`src/rtl/wts_slot_master.sv`:
```
// Slot bus master: runs one memory read or write cycle (T1, T2, optional TW, T3)
// per accepted command, with cartridge wait-state insertion and a timeout.
module wts_slot_master #(
   parameter int WAIT_LIMIT = 16
) (
   input  logic        clk,
   input  logic        reset,
   input  logic        cmd_valid,
   output logic        cmd_ready,
   input  logic        cmd_write,
   input  logic [15:0] cmd_address,
   input  logic [7:0]  cmd_wdata,
   output logic        rsp_valid,
   output logic [7:0]  rsp_rdata,
   output logic        rsp_timeout,
   output logic [15:0] slot_a,
   output logic [7:0]  slot_d_out,
   output logic        slot_d_oe,
   input  logic [7:0]  slot_d_in,
   output logic        slot_nsltsl,
   output logic        slot_nmerq,
   output logic        slot_nrd,
   output logic        slot_nwr,
   input  logic        slot_nwait
);

   typedef enum logic [2:0] {
      S_IDLE = 3'd0,
      S_T1   = 3'd1,
      S_T2   = 3'd2,
      S_TW   = 3'd3,
      S_T3   = 3'd4
   } state_t;

   localparam logic [7:0] WAIT_MAX = 8'(WAIT_LIMIT);

   state_t      state_q, state_d;
   logic [2:0]  tcnt_q, tcnt_d;
   logic [7:0]  wcnt_q, wcnt_d;
   logic        tmo_q, tmo_d;
   logic        wr_q, wr_d;
   logic [15:0] addr_q, addr_d;
   logic [7:0]  wdata_q, wdata_d;
   logic [7:0]  rdata_q, rdata_d;

   logic        ready_q, ready_d;
   logic        valid_q, valid_d;
   logic        tout_q, tout_d;
   logic [15:0] a_q, a_d;
   logic [7:0]  dout_q, dout_d;
   logic        oe_q, oe_d;
   logic        nsltsl_q, nsltsl_d;
   logic        nmerq_q, nmerq_d;
   logic        nrd_q, nrd_d;
   logic        nwr_q, nwr_d;

   logic        front_s;
   logic        mreq_low_s;
   logic        wr_low_s;

   // Sequencer: T-state/clock position, wait accounting and read capture.
   always_comb begin
      state_d = state_q;
      tcnt_d  = tcnt_q;
      wcnt_d  = wcnt_q;
      tmo_d   = tmo_q;
      wr_d    = wr_q;
      addr_d  = addr_q;
      wdata_d = wdata_q;
      rdata_d = rdata_q;
      case (state_q)
         S_IDLE: begin
            if (cmd_valid) begin
               state_d = S_T1;
               tcnt_d  = 3'd0;
               wcnt_d  = 8'd0;
               tmo_d   = 1'b0;
               wr_d    = cmd_write;
               addr_d  = cmd_address;
               wdata_d = cmd_wdata;
            end else begin
               tcnt_d  = 3'd0;
            end
         end
         S_T1: begin
            if (tcnt_q == 3'd5) begin
               state_d = S_T2;
               tcnt_d  = 3'd0;
            end else begin
               tcnt_d  = tcnt_q + 3'd1;
            end
         end
         S_T2, S_TW: begin
            if (tcnt_q == 3'd5) begin
               tcnt_d = 3'd0;
               if (!slot_nwait && (wcnt_q < WAIT_MAX)) begin
                  state_d = S_TW;
                  wcnt_d  = (wcnt_q == 8'hFF) ? wcnt_q : wcnt_q + 8'd1;
               end else begin
                  state_d = S_T3;
                  tmo_d   = !slot_nwait;
               end
            end else begin
               tcnt_d = tcnt_q + 3'd1;
            end
         end
         S_T3: begin
            if ((tcnt_q == 3'd3) && !wr_q) begin
               rdata_d = slot_d_in;
            end else begin
               rdata_d = rdata_q;
            end
            if (tcnt_q == 3'd5) begin
               state_d = S_IDLE;
               tcnt_d  = 3'd0;
            end else begin
               tcnt_d  = tcnt_q + 3'd1;
            end
         end
         default: begin
            state_d = S_IDLE;
            tcnt_d  = 3'd0;
         end
      endcase
   end

   // Output decode from the next position so every pin comes straight from a flop.
   always_comb begin
      front_s    = ((state_d == S_T1) && (tcnt_d >= 3'd3)) ||
                   (state_d == S_T2) || (state_d == S_TW);
      mreq_low_s = front_s ||
                   ((state_d == S_T3) && (tcnt_d <= (wr_d ? 3'd2 : 3'd3)));
      wr_low_s   = wr_d && (((state_d == S_T2) && (tcnt_d >= 3'd3)) ||
                            (state_d == S_TW) ||
                            ((state_d == S_T3) && (tcnt_d <= 3'd2)));
      ready_d    = (state_d == S_IDLE);
      valid_d    = (state_q == S_T3) && (tcnt_q == 3'd5);
      tout_d     = valid_d && tmo_q;
      a_d        = (state_d == S_IDLE) ? 16'h0000 : addr_d;
      oe_d       = wr_d && (front_s || (state_d == S_T3));
      dout_d     = oe_d ? wdata_d : 8'h00;
      nsltsl_d   = !mreq_low_s;
      nmerq_d    = !mreq_low_s;
      nrd_d      = !(mreq_low_s && !wr_d);
      nwr_d      = !wr_low_s;
   end

   // State and output registers; reset drops any cycle in flight.
   always_ff @(posedge clk or posedge reset) begin
      if (reset) begin
         state_q  <= S_IDLE;
         tcnt_q   <= 3'd0;
         wcnt_q   <= 8'd0;
         tmo_q    <= 1'b0;
         wr_q     <= 1'b0;
         addr_q   <= 16'h0000;
         wdata_q  <= 8'h00;
         rdata_q  <= 8'h00;
         ready_q  <= 1'b1;
         valid_q  <= 1'b0;
         tout_q   <= 1'b0;
         a_q      <= 16'h0000;
         dout_q   <= 8'h00;
         oe_q     <= 1'b0;
         nsltsl_q <= 1'b1;
         nmerq_q  <= 1'b1;
         nrd_q    <= 1'b1;
         nwr_q    <= 1'b1;
      end else begin
         state_q  <= state_d;
         tcnt_q   <= tcnt_d;
         wcnt_q   <= wcnt_d;
         tmo_q    <= tmo_d;
         wr_q     <= wr_d;
         addr_q   <= addr_d;
         wdata_q  <= wdata_d;
         rdata_q  <= rdata_d;
         ready_q  <= ready_d;
         valid_q  <= valid_d;
         tout_q   <= tout_d;
         a_q      <= a_d;
         dout_q   <= dout_d;
         oe_q     <= oe_d;
         nsltsl_q <= nsltsl_d;
         nmerq_q  <= nmerq_d;
         nrd_q    <= nrd_d;
         nwr_q    <= nwr_d;
      end
   end

   assign cmd_ready   = ready_q;
   assign rsp_valid   = valid_q;
   assign rsp_timeout = tout_q;
   assign rsp_rdata   = rdata_q;
   assign slot_a      = a_q;
   assign slot_d_out  = dout_q;
   assign slot_d_oe   = oe_q;
   assign slot_nsltsl = nsltsl_q;
   assign slot_nmerq  = nmerq_q;
   assign slot_nrd    = nrd_q;
   assign slot_nwr    = nwr_q;

endmodule

```
`config.mk`:
```
export PLATFORM = asap7
export DESIGN_NAME = wts_slot_master
export DESIGN_NICKNAME = d
export VERILOG_FILES = /design/src/rtl/wts_slot_master.sv
export SDC_FILE = /design/constraint.sdc
export NUM_CORES = 1
export LEC_CHECK = 0
export ABC_AREA = 1
export ABC_CLOCK_PERIOD_IN_PS = 230
export BUFFER_PORTS_ARGS = -buffer_cell BUFx2_ASAP7_75t_R
export CORE_MARGIN = 1.2
export CORE_UTILIZATION = 51
export CORNER = BC
export CTS_CLUSTER_DIAMETER = 8
export DETAILED_ROUTE_END_ITERATION = 16
export GPL_TIMING_DRIVEN = 0
export PLACE_DENSITY_LB_ADDON = 0.08
export SETUP_SLACK_MARGIN = 10.0
export SLEW_MARGIN = 15
export SYNTH_ARGS = -nofsm -noshare
export SYNTH_HDL_FRONTEND = slang
export SYNTH_SLANG_ARGS = --single-unit
```
`constraint.sdc`:
```
# times in ps, capacitances in fF
create_clock -name clk -period 230 [get_ports clk]
set_input_delay 34.5 -clock clk [delete_from_list [all_inputs] [get_ports clk]]
set_output_delay 34.5 -clock clk [all_outputs]
set_load 2 [all_outputs]
```
==> flow_summary.json, run 1 <==
{
  "status": "finished clean",
  "drc": 0,
  "synth-seq-cells": 79,
  "tightest_slew_ps": 255,
  "finClkSkew_ps": 4.13,
  "fin_crit_sh_pct": 91.0,
  "ant_nets": 0,
  "io_pins": 77,
  "vias_per_cell": 5.32,
  "cp.arrival_ps": 243,
  "h-tree-depth": 3,
  "fin_ws_ps": 20.7,
  "setup_viol": 0,
  "portBuffers": 76,
  "maxCapViolCount": 0,
  "reg2reg_from": "state_q[2]",
  "rsz0062_at_grt": "no",
  "ys_types": 26,
  "path_common_cell": "NOR2x2",
  "vdd.ir_drop.worst_v": 0.0113,
  "dp_slack_ps": -4.18,
  "cts.clk_slew.worst_paths_ps": 27,
  "crit_family": "simple AND/OR/NAND/NOR gates",
  "ys_seq_area_share_pct": 55.0,
  "final_hold_viol_count": 0,
  "start_util_pct": 53.1,
  "diodes": 0,
  "drtIter0Drc": 51,
  "cts_tree": "built",
  "endpoint_kind": "register",
  "dieHeight_microns": 12.7,
  "grt_max_degree": 80,
  "cp_slowest_cell": "DFFASRHQNx1",
  "p_per_area_nw_per_um2": 35000,
  "fill_cells": 608,
  "clk_path_buf_depth": 2,
  "clk_latency_ps": 47,
  "wirelength_m2_microns": 318,
  "gp_congestion": 0.523,
  "rr_worst_depth": 10,
  "coreArea_sq_um": 102,
  "layout-drive-gt1-share_pct": 37.1,
  "fmax_ghz": 4.78,
  "rr_endpoint": "slot_a[11]",
  "critPathLaunchType": "register",
  "fin_crit_ps": 209,
  "dp_hpwl_microns": 647,
  "syn_area_per_cell_sq_um": 0.145,
  "final_max_slew_viol_count": 0,
  "grt_pass1_wl_microns": 1490,
  "instances_no_fill": 637,
  "grt_usage_pct": 7.01,
  "critPathKind": "reg -> reg",
  "crit_fanout": 10,
  "drt-total-wl_microns": 875,
  "dr_wl_m4_microns": 74,
  "area_growth_syn_to_layout_pct": 26.5,
  "m3_length_microns": 427,
  "cellLeakagePower_nw": 32.4,
  "reg2reg_setup_slack_ps": 21,
  "worstPathRequired_ps": 264,
  "overflow": 0,
  "final_core_util_pct": 67.2,
  "syn-cell-area_sq_um": 54.5,
  "slew_headroom_pct": 20.3,
  "netlist_instances": 376,
  "path_cells": "BUFx6f > INVx4 > NOR2x2 > INVx4 > NOR2x1 > NOR2x2 > NAND2x2 > NOR2x2 > BUFx12f > NOR2x2",
  "cp_slowest_stage_delay_ps": 46,
  "vias": 3386,
  "hp-start": "cmd_write",
  "placed_cells": 604,
  "holdCritPathClass": "in -> reg",
  "die_w_microns": 12.7,
  "path_buf_inv": 4,
  "holdPathStages": 3,
  "cts_root_buf": "BUFx2",
  "die_area_sq_um": 162,
  "fp-row-count": 37,
  "fin_nets": 595,
  "cts_buffers": 9,
  "wire_per_inst_microns": 1.37,
  "holdPathEnd": "wr_q",
  "ys_warn_count": 1,
  "clock-sinks": 79,
  "firstDrtPassIters": 3,
  "grt_pass1_vias": 3424
}
==> kinds of logic (layout without fill, tap and decap cells) <==
logic type / Yosys count / count (layout) / share of synthesized area, %
AOI/OAI and AO/OA: 54 / 54 / 10.2
xor gates and xnor gates: 3 / 3 / 0.884
buffers and inverters: 118 / 227 / 10.9
DFF: 79 / 79 / 55.0
other: 1 / 79 / 0.0803
and+or+nand+nor: 121 / 121 / 22.9
==> per-layer routing <==
layer | vias to the layer above | GRT usage, % | share of wire [%]
M7 | - | 0 | 0
M6 | 0 | 0 | 0
M5 | 0 | 3.63 | 6.2
M4 | 60 | 2.89 | 8.5
M3 | 154 | 13.9 | 49
M2 | 1808 | 14.2 | 36
M1 | 1364 | - | -
==> synthesized netlist by cell type, drive strengths merged <==
library cell / number / area share [%]
NAND2: 24 / 4.5
BUF: 10 / 1.9
AND2: 5 / 0.80
TIEHI: 1 / 0.080
AND3: 3 / 0.48
DFFASRHQN: 79 / 55
XNOR2: 1 / 0.29
AND4: 1 / 0.21
INV: 108 / 9.0
OA21: 27 / 5.1
XOR2: 2 / 0.59
OR2: 24 / 3.9
AOI21: 7 / 1.5
AO21: 12 / 1.9
NAND3: 6 / 1.8
OAI21: 8 / 1.7
NOR3: 2 / 0.59
NOR2: 56 / 11
==> through the flow <==
stage / hold slack, ps / instance area (sq um) / power [mW] / TNS [ps]
after floorplan: 37.4 / 57.9 / 1.85 / 0
after global placement: 44.8 / 65.6 / 2.03 / -34.0
after detailed placement: 45.1 / 65.6 / 2.05 / -33.9
after CTS: 4.29 / 68.5 / 2.41 / 0
after global routing: 2.35 / 68.9 / 2.51 / 0
final: 5.46 / 68.9 / 2.41 / 0
==> cells in the final DEF, fill, tap and decap left out, drive strengths merged, types with 7 or more instances in the layout <==
cell / synthesis / final
BUF: 10 / 118
NOR2: 56 / 56
TIEHI: 1 / 79
AOI21: 7 / 7
DFFASRHQN: 79 / 79
INV: 108 / 109
OAI21: 8 / 8
OA21: 27 / 27
AO21: 12 / 12
OR2: 24 / 24
NAND2: 24 / 24
==> sequential cells by signal, indices dropped and copies added, names as in the netlist <==
name         count
state_q          3
rsp_rdata        8
slot_nwr         1
cmd_ready        1
slot_d_oe        1
tmo_q            1
tcnt_q           3
wdata_q          8
slot_nmerq       1
wr_q             1
slot_nrd         1
rsp_valid        1
slot_d_out       8
addr_q          16
wcnt_q           8
rsp_timeout      1
slot_a          16
==> power breakdown <==
| part | total (mW) | internal [mW] | switching, mW |
|---|---|---|---|
| clock | 0.336 | 0.163 | 0.173 |
| combinational | 1.25 | 0.573 | 0.680 |
| sequential | 0.822 | 0.749 | 0.0730 |
==> layout make-up <==
class	instances	area, sq um	area share, %
tie	79	3.46	5.02
buffer	10	1.02	1.48
inverter	108	4.94	7.18
clock buffer	15	1.62	2.35
clock inverter	1	0.0875	0.127
tap	74	2.16	3.13
multi-input combinational	178	18.5	26.9
sequential	79	29.9	43.5
timing repair buffer	93	7.12	10.3
==> how the worst max path moves through the flow <==
stage                    start             to  slack [ps]  cells past startpoint
detailed placement  state_q[2]      slot_a[8]          -4                      9
floorplan           state_q[2]     slot_a[10]          12                      9
CTS                  tcnt_q[0]  slot_d_out[1]          12                      8
global route        state_q[2]     slot_a[12]          12                     10
global placement    state_q[2]     slot_a[12]          -5                      9
finish              state_q[2]     slot_a[11]          21                     10
==> worst reg2reg max path: stages (launching register included) <==
cell	delay [ps]
DFFASRHQNx1	46
BUFx6f	17
INVx4	10
NOR2x2	20
INVx4	11
NOR2x1	15
NOR2x2	18
NAND2x2	16
NOR2x2	14
BUFx12f	19
NOR2x2	13
==> timing repair <==
action	CTS	global route
gates resized for setup	0	1
endpoints found under the setup margin	21	26
hold buffers	8	0
setup buffers	6	3
pin swaps	2	4
hold endpoints to repair	8	0
Power figures use the tool's default switching activity.
==> run 2, diff against run 1 <==
--- a/config.mk
+++ b/config.mk
@@ -15,5 +15,5 @@
 export DETAILED_ROUTE_END_ITERATION = 16
 export GPL_TIMING_DRIVEN = 0
-export PLACE_DENSITY_LB_ADDON = 0.08
+export PLACE_DENSITY_LB_ADDON = 0.1
 export SETUP_SLACK_MARGIN = 10.0
 export SLEW_MARGIN = 15
==> constraint.sdc (replaced) <==
# times in ps, capacitances in fF
create_clock -name clk -period 230 [get_ports clk]
set_input_delay 34.5 -clock clk [delete_from_list [all_inputs] [get_ports clk]]
set_output_delay 34.5 -clock clk [all_outputs]
set_load 10 [all_outputs]
==> run 2 against run 1 <==
  * Power up 10%
  * Global-route usage up 0.19 points
  * Highest routed layer unchanged
  * Cell count up 0.63%
==> flow_summary.json, run 2 (synthesized netlist as in run 1, its figures left out) <==
{
  "cp.arrival_ps": 246,
  "drt-total-wl_microns": 907,
  "io_pins": 77,
  "drtIter0Drc": 98,
  "layout_commonest_cell": "BUFx2",
  "h-tree-depth": 3,
  "start_util_pct": 53.1,
  "gp_congestion": 0.513,
  "critPathLaunchType": "register",
  "diodes": 0,
  "dieHeight_microns": 12.7,
  "regArea_sq_um": 29.9,
  "fp-row-count": 37,
  "cts_tree": "built",
  "final_max_slew_viol_count": 0,
  "cp_slowest_stage_delay_ps": 43,
  "clock-sinks": 79,
  "path_cells": "BUFx3 > INVx4 > NOR2x2 > INVx4 > NOR2x1 > NOR2x2 > NAND2x2 > NOR2x2 > BUFx3 > NOR2x1",
  "startpoint": "state_q[2]",
  "finClkSkew_ps": 4.04,
  "drc": 0,
  "status": "finished clean",
  "fin_crit_sh_pct": 92.3,
  "area_growth_syn_to_layout_pct": 27.6,
  "fill_cells": 554,
  "grt_usage_pct": 7.20,
  "worstPathRequired_ps": 264,
  "holdCritPathClass": "in -> reg",
  "cts_buffers": 9,
  "ant_nets": 0,
  "layout_common_cells": "BUFx2, INVx1, DFFASRHQNx1, TIEHIx1, NOR2x1",
  "p_per_area_nw_per_um2": 38300,
  "coreArea_sq_um": 102,
  "cp_slowest_cell": "DFFASRHQNx1",
  "vias": 3430,
  "fin_crit_ps": 212,
  "placed_cells": 604,
  "overflow": 0,
  "layout-drive-gt1-share_pct": 37.7,
  "hp-start": "cmd_write",
  "fmax_ghz": 4.71,
  "setup_tns_ps": 0,
  "vdd.ir_drop.worst_v": 0.0117,
  "vias_per_cell": 5.35,
  "critPathKind": "reg -> reg",
  "crit_fanout": 7,
  "final_core_util_pct": 67.8,
  "reg2reg_from": "state_q[2]",
  "grt_pass1_vias": 3389,
  "portBuffers": 76,
  "fin_nets": 599,
  "cts_root_buf": "BUFx2",
  "setup_viol": 0,
  "path_common_cell": "NOR2x2",
  "cellLeakagePower_nw": 33.0,
  "slew_headroom_pct": 72.4,
  "endpoint_kind": "register",
  "die_w_microns": 12.7,
  "wire_per_inst_microns": 1.41,
  "grt_pass1_wl_microns": 1520,
  "instances_no_fill": 641,
  "cts.clk_slew.worst_paths_ps": 27,
  "final_hold_viol_count": 0,
  "maxCapViolCount": 0,
  "tightest_slew_ps": 88.4,
  "grt_max_degree": 80,
  "clk_latency_ps": 48,
  "dp_hpwl_microns": 659,
  "multi_input_area_sq_um": 18.6,
  "die_area_sq_um": 162,
  "firstDrtPassIters": 3,
  "clk_path_buf_depth": 2,
  "rsz0062_at_grt": "no"
}
==> run 2: repair_timing <==
item | CTS | global route
setup buffers | 5 | 5
setup endpoints to repair | 21 | 21
pin swaps | 1 | 4
hold endpoints to repair | 8 | 18
resized for setup | 0 | 1
hold buffers | 8 | 1
gates cloned | 0 | 0
==> run 2: area by class of cell <==
class	instances	share of cell area, %
well taps	74	3.10
plain buffers	10	1.47
clock buffers	14	2.06
flip-flops and latches	79	43.1
inverters	108	7.11
clock inverters	2	0.210
repair buffers	97	11.3
multi-input cells	178	26.7
tie cells	79	4.97
==> run 2: layer usage <==
metal | vias to the layer above | routed length, microns | share of wire [%] | global-route usage (%)
M1 | 1372 | - | - | -
M2 | 1836 | 324 | 36 | 15.1
M3 | 163 | 454 | 50 | 14.2
M4 | 59 | 73 | 8.0 | 2.46
M5 | 0 | 55 | 6.1 | 3.78
M6 | 0 | 0 | 0 | 0
M7 | - | 0 | 0 | 0
==> run 2: per-stage QoR <==
| step | instance area (sq um) | setup slack, ps | total power [mW] | hold slack [ps] |
|---|---|---|---|---|
| final | 69.5 | 17.7 | 2.66 | 5.82 |
| after global routing | 69.5 | 10.8 | 2.75 | 1.99 |
| after CTS | 68.2 | 10.9 | 2.64 | 3.93 |
| after detailed placement | 65.6 | -3.92 | 2.31 | 44.9 |
| after global placement | 65.6 | -4.00 | 2.29 | 44.7 |
| after floorplan | 57.9 | 12.4 | 2.11 | 37.4 |
==> run 2: power breakdown <==
group	leakage, nW	switching, mW	internal [mW]
clock	1.14	0.175	0.140
sequential	8.76	0.0734	0.747
combinational	23.1	0.945	0.582
total	33.0	1.19	1.47
==> run 2: path summary, 6_finish.rpt <==
check	endpoint	slack (ps)	cells past startpoint
worst max-delay path	slot_a[2]	18	10
worst max register to register	slot_a[2]	18	10
min in group asynchronous	slot_a[5]	10	3
worst min-delay path	wr_q	6	3
max in group asynchronous	cmd_ready	146	4
worst min register to register	wcnt_q[5]	45	1
==> run 2: worst max-delay path, delay by kind of cell, from the launching register on <==
kind,cells,cell delay (ps)
simple gates,6,92
buf+inv,4,59
flops,1,43
==> run 3, diff against run 2 <==
PLACE_DENSITY = 0.78   (was not set)
PLACE_DENSITY_LB_ADDON = not set   (was 0.1)
RECOVER_POWER = 50   (was not set)
==> run 3 against run 2 <==
  * Global-route usage rose by 0.053 points
  * Power fell by 1.1%
  * Largest power group unchanged
  * Worst setup slack improved by 0.69 ps
  * Non-clock buffer count rose by 6
  * Register-to-register slack barely moved
  * Hold slack improved by 1.6 ps
  * Highest routed layer unchanged
  * Clock-buffer cell count did not move
  * Via count fell by 0.67%
  * Cell count rose by 0.94%
==> flow_summary.json, run 3 (synthesized netlist as in run 1, its figures left out) <==
{
  "wire_per_inst_microns": 1.46,
  "grt_max_degree": 80,
  "area_growth_syn_to_layout_pct": 27.0,
  "setup_viol": 0,
  "tightest_slew_ps": 89.4,
  "fin_nets": 605,
  "coreArea_sq_um": 102,
  "cts_root_buf": "BUFx2",
  "fin_crit_ps": 212,
  "critPathLaunchType": "register",
  "final_hold_viol_count": 0,
  "crit_fanout": 7,
  "drt-total-wl_microns": 942,
  "dp_slack_ps": -5.13,
  "holdCritPathClass": "in -> reg",
  "reg2reg_setup_slack_ps": 18,
  "holdPathStages": 4,
  "layout-drive-gt1-share_pct": 38.4,
  "fp-row-count": 37,
  "h-tree-depth": 3,
  "grt_pass1_vias": 3360,
  "die_w_microns": 12.7,
  "rr_worst_depth": 10,
  "slew_headroom_pct": 72.1,
  "cts.clk_slew.worst_paths_ps": 29,
  "fin_ws_ps": 18.4,
  "layout_common_cells": "BUFx2, INVx1, DFFASRHQNx1, TIEHIx1, NOR2x1",
  "layout_commonest_cell": "BUFx2",
  "critPathKind": "reg -> reg",
  "final_area_sq_um": 69.2,
  "reg2reg_from": "state_q[2]",
  "startpoint": "state_q[2]",
  "io_pins": 77,
  "drc": 0,
  "gp_congestion": 0.515,
  "overflow": 0,
  "drtIter0Drc": 75,
  "endpoint_kind": "register",
  "cp.arrival_ps": 245,
  "diodes": 0,
  "clk_latency_ps": 48,
  "rr_endpoint": "slot_a[15]",
  "final_max_slew_viol_count": 0,
  "portBuffers": 76,
  "holdPathEnd": "addr_q[5]",
  "multi_input_area_sq_um": 18.6,
  "ant_nets": 0,
  "cts_buffers": 9,
  "worstPathRequired_ps": 263,
  "start_util_pct": 53.1,
  "hp-start": "cmd_address[5]",
  "dp_hpwl_microns": 691,
  "placed_area_sq_um": 65.6,
  "final_core_util_pct": 67.5,
  "setup_tns_ps": 0,
  "status": "finished clean",
  "rsz0062_at_grt": "no",
  "vdd.ir_drop.worst_v": 0.0112,
  "fmax_ghz": 4.73,
  "finClkSkew_ps": 4.67,
  "dieHeight_microns": 12.7,
  "fill_cells": 539,
  "vias_per_cell": 5.27,
  "p_per_area_nw_per_um2": 38100,
  "clk_path_buf_depth": 2,
  "clock-sinks": 79,
  "grt_pass1_wl_microns": 1530,
  "cellLeakagePower_nw": 32.4,
  "cts_tree": "built",
  "fin_crit_sh_pct": 92.0,
  "die_area_sq_um": 162,
  "grt_usage_pct": 7.25,
  "whs_ps": 7.37,
  "vias": 3407,
  "regArea_sq_um": 29.9,
  "maxCapViolCount": 0,
  "firstDrtPassIters": 3
}
## run 3: worst max-delay path by stage
stage                     slack, ps             to
after floorplan                  12     slot_a[10]
after global placement           -2     slot_a[11]
after detailed placement         -5     slot_a[11]
after CTS                        12  slot_d_out[5]
after global routing              9     slot_a[15]
final                            18     slot_a[15]
## run 3: per-stage QoR
stage	total power, mW	std cells
after floorplan	2.11	454
after global placement	2.29	604
after detailed placement	2.32	604
after CTS	2.61	635
after global routing	2.72	647
final	2.63	647
## run 3: power by group
group | internal, mW | switching [mW] | leakage (nW) | total (mW)
registers | 0.748 | 0.0745 | 8.76 | 0.822
clock network | 0.0996 | 0.174 | 0.848 | 0.274
logic | 0.585 | 0.953 | 22.8 | 1.54
total | 1.43 | 1.20 | 32.4 | 2.63
## run 3: critical path, cell delays in order, from the launching register on
cell         delay, ps
DFFASRHQNx1         43
BUFx3               18
INVx4                9
NOR2x2              22
INVx4               10
NOR2x1              14
NOR2x2              18
NAND2x2             15
NOR2x2              13
BUFx3               22
NOR2x1               9
## run 3: final cells by class
type	count	area share [%]
tie	79	4.99
timing repair buffer	103	11.2
sequential	79	43.3
clock inverter	2	0.253
buffer	10	1.48
multi-input combinational	178	26.9
clock buffer	14	1.62
tap	74	3.12
inverter	108	7.12
## run 3: timing repair
item / CTS / global route
hold buffers: 8 / 2
resized for setup: 0 / 2
pin swaps: 2 / 4
setup buffers: 7 / 7
hold endpoints to repair: 8 / 7
endpoints found under the setup margin: 22 / 24
## run 3: layer usage
metal,up-vias,routed length [microns],global-route usage (%)
M7,-,0,0
M6,0,0,0
M5,0,49,3.10
M4,50,81,3.06
M3,165,473,14.2
M2,1808,338,15.5
M1,1384,-,-
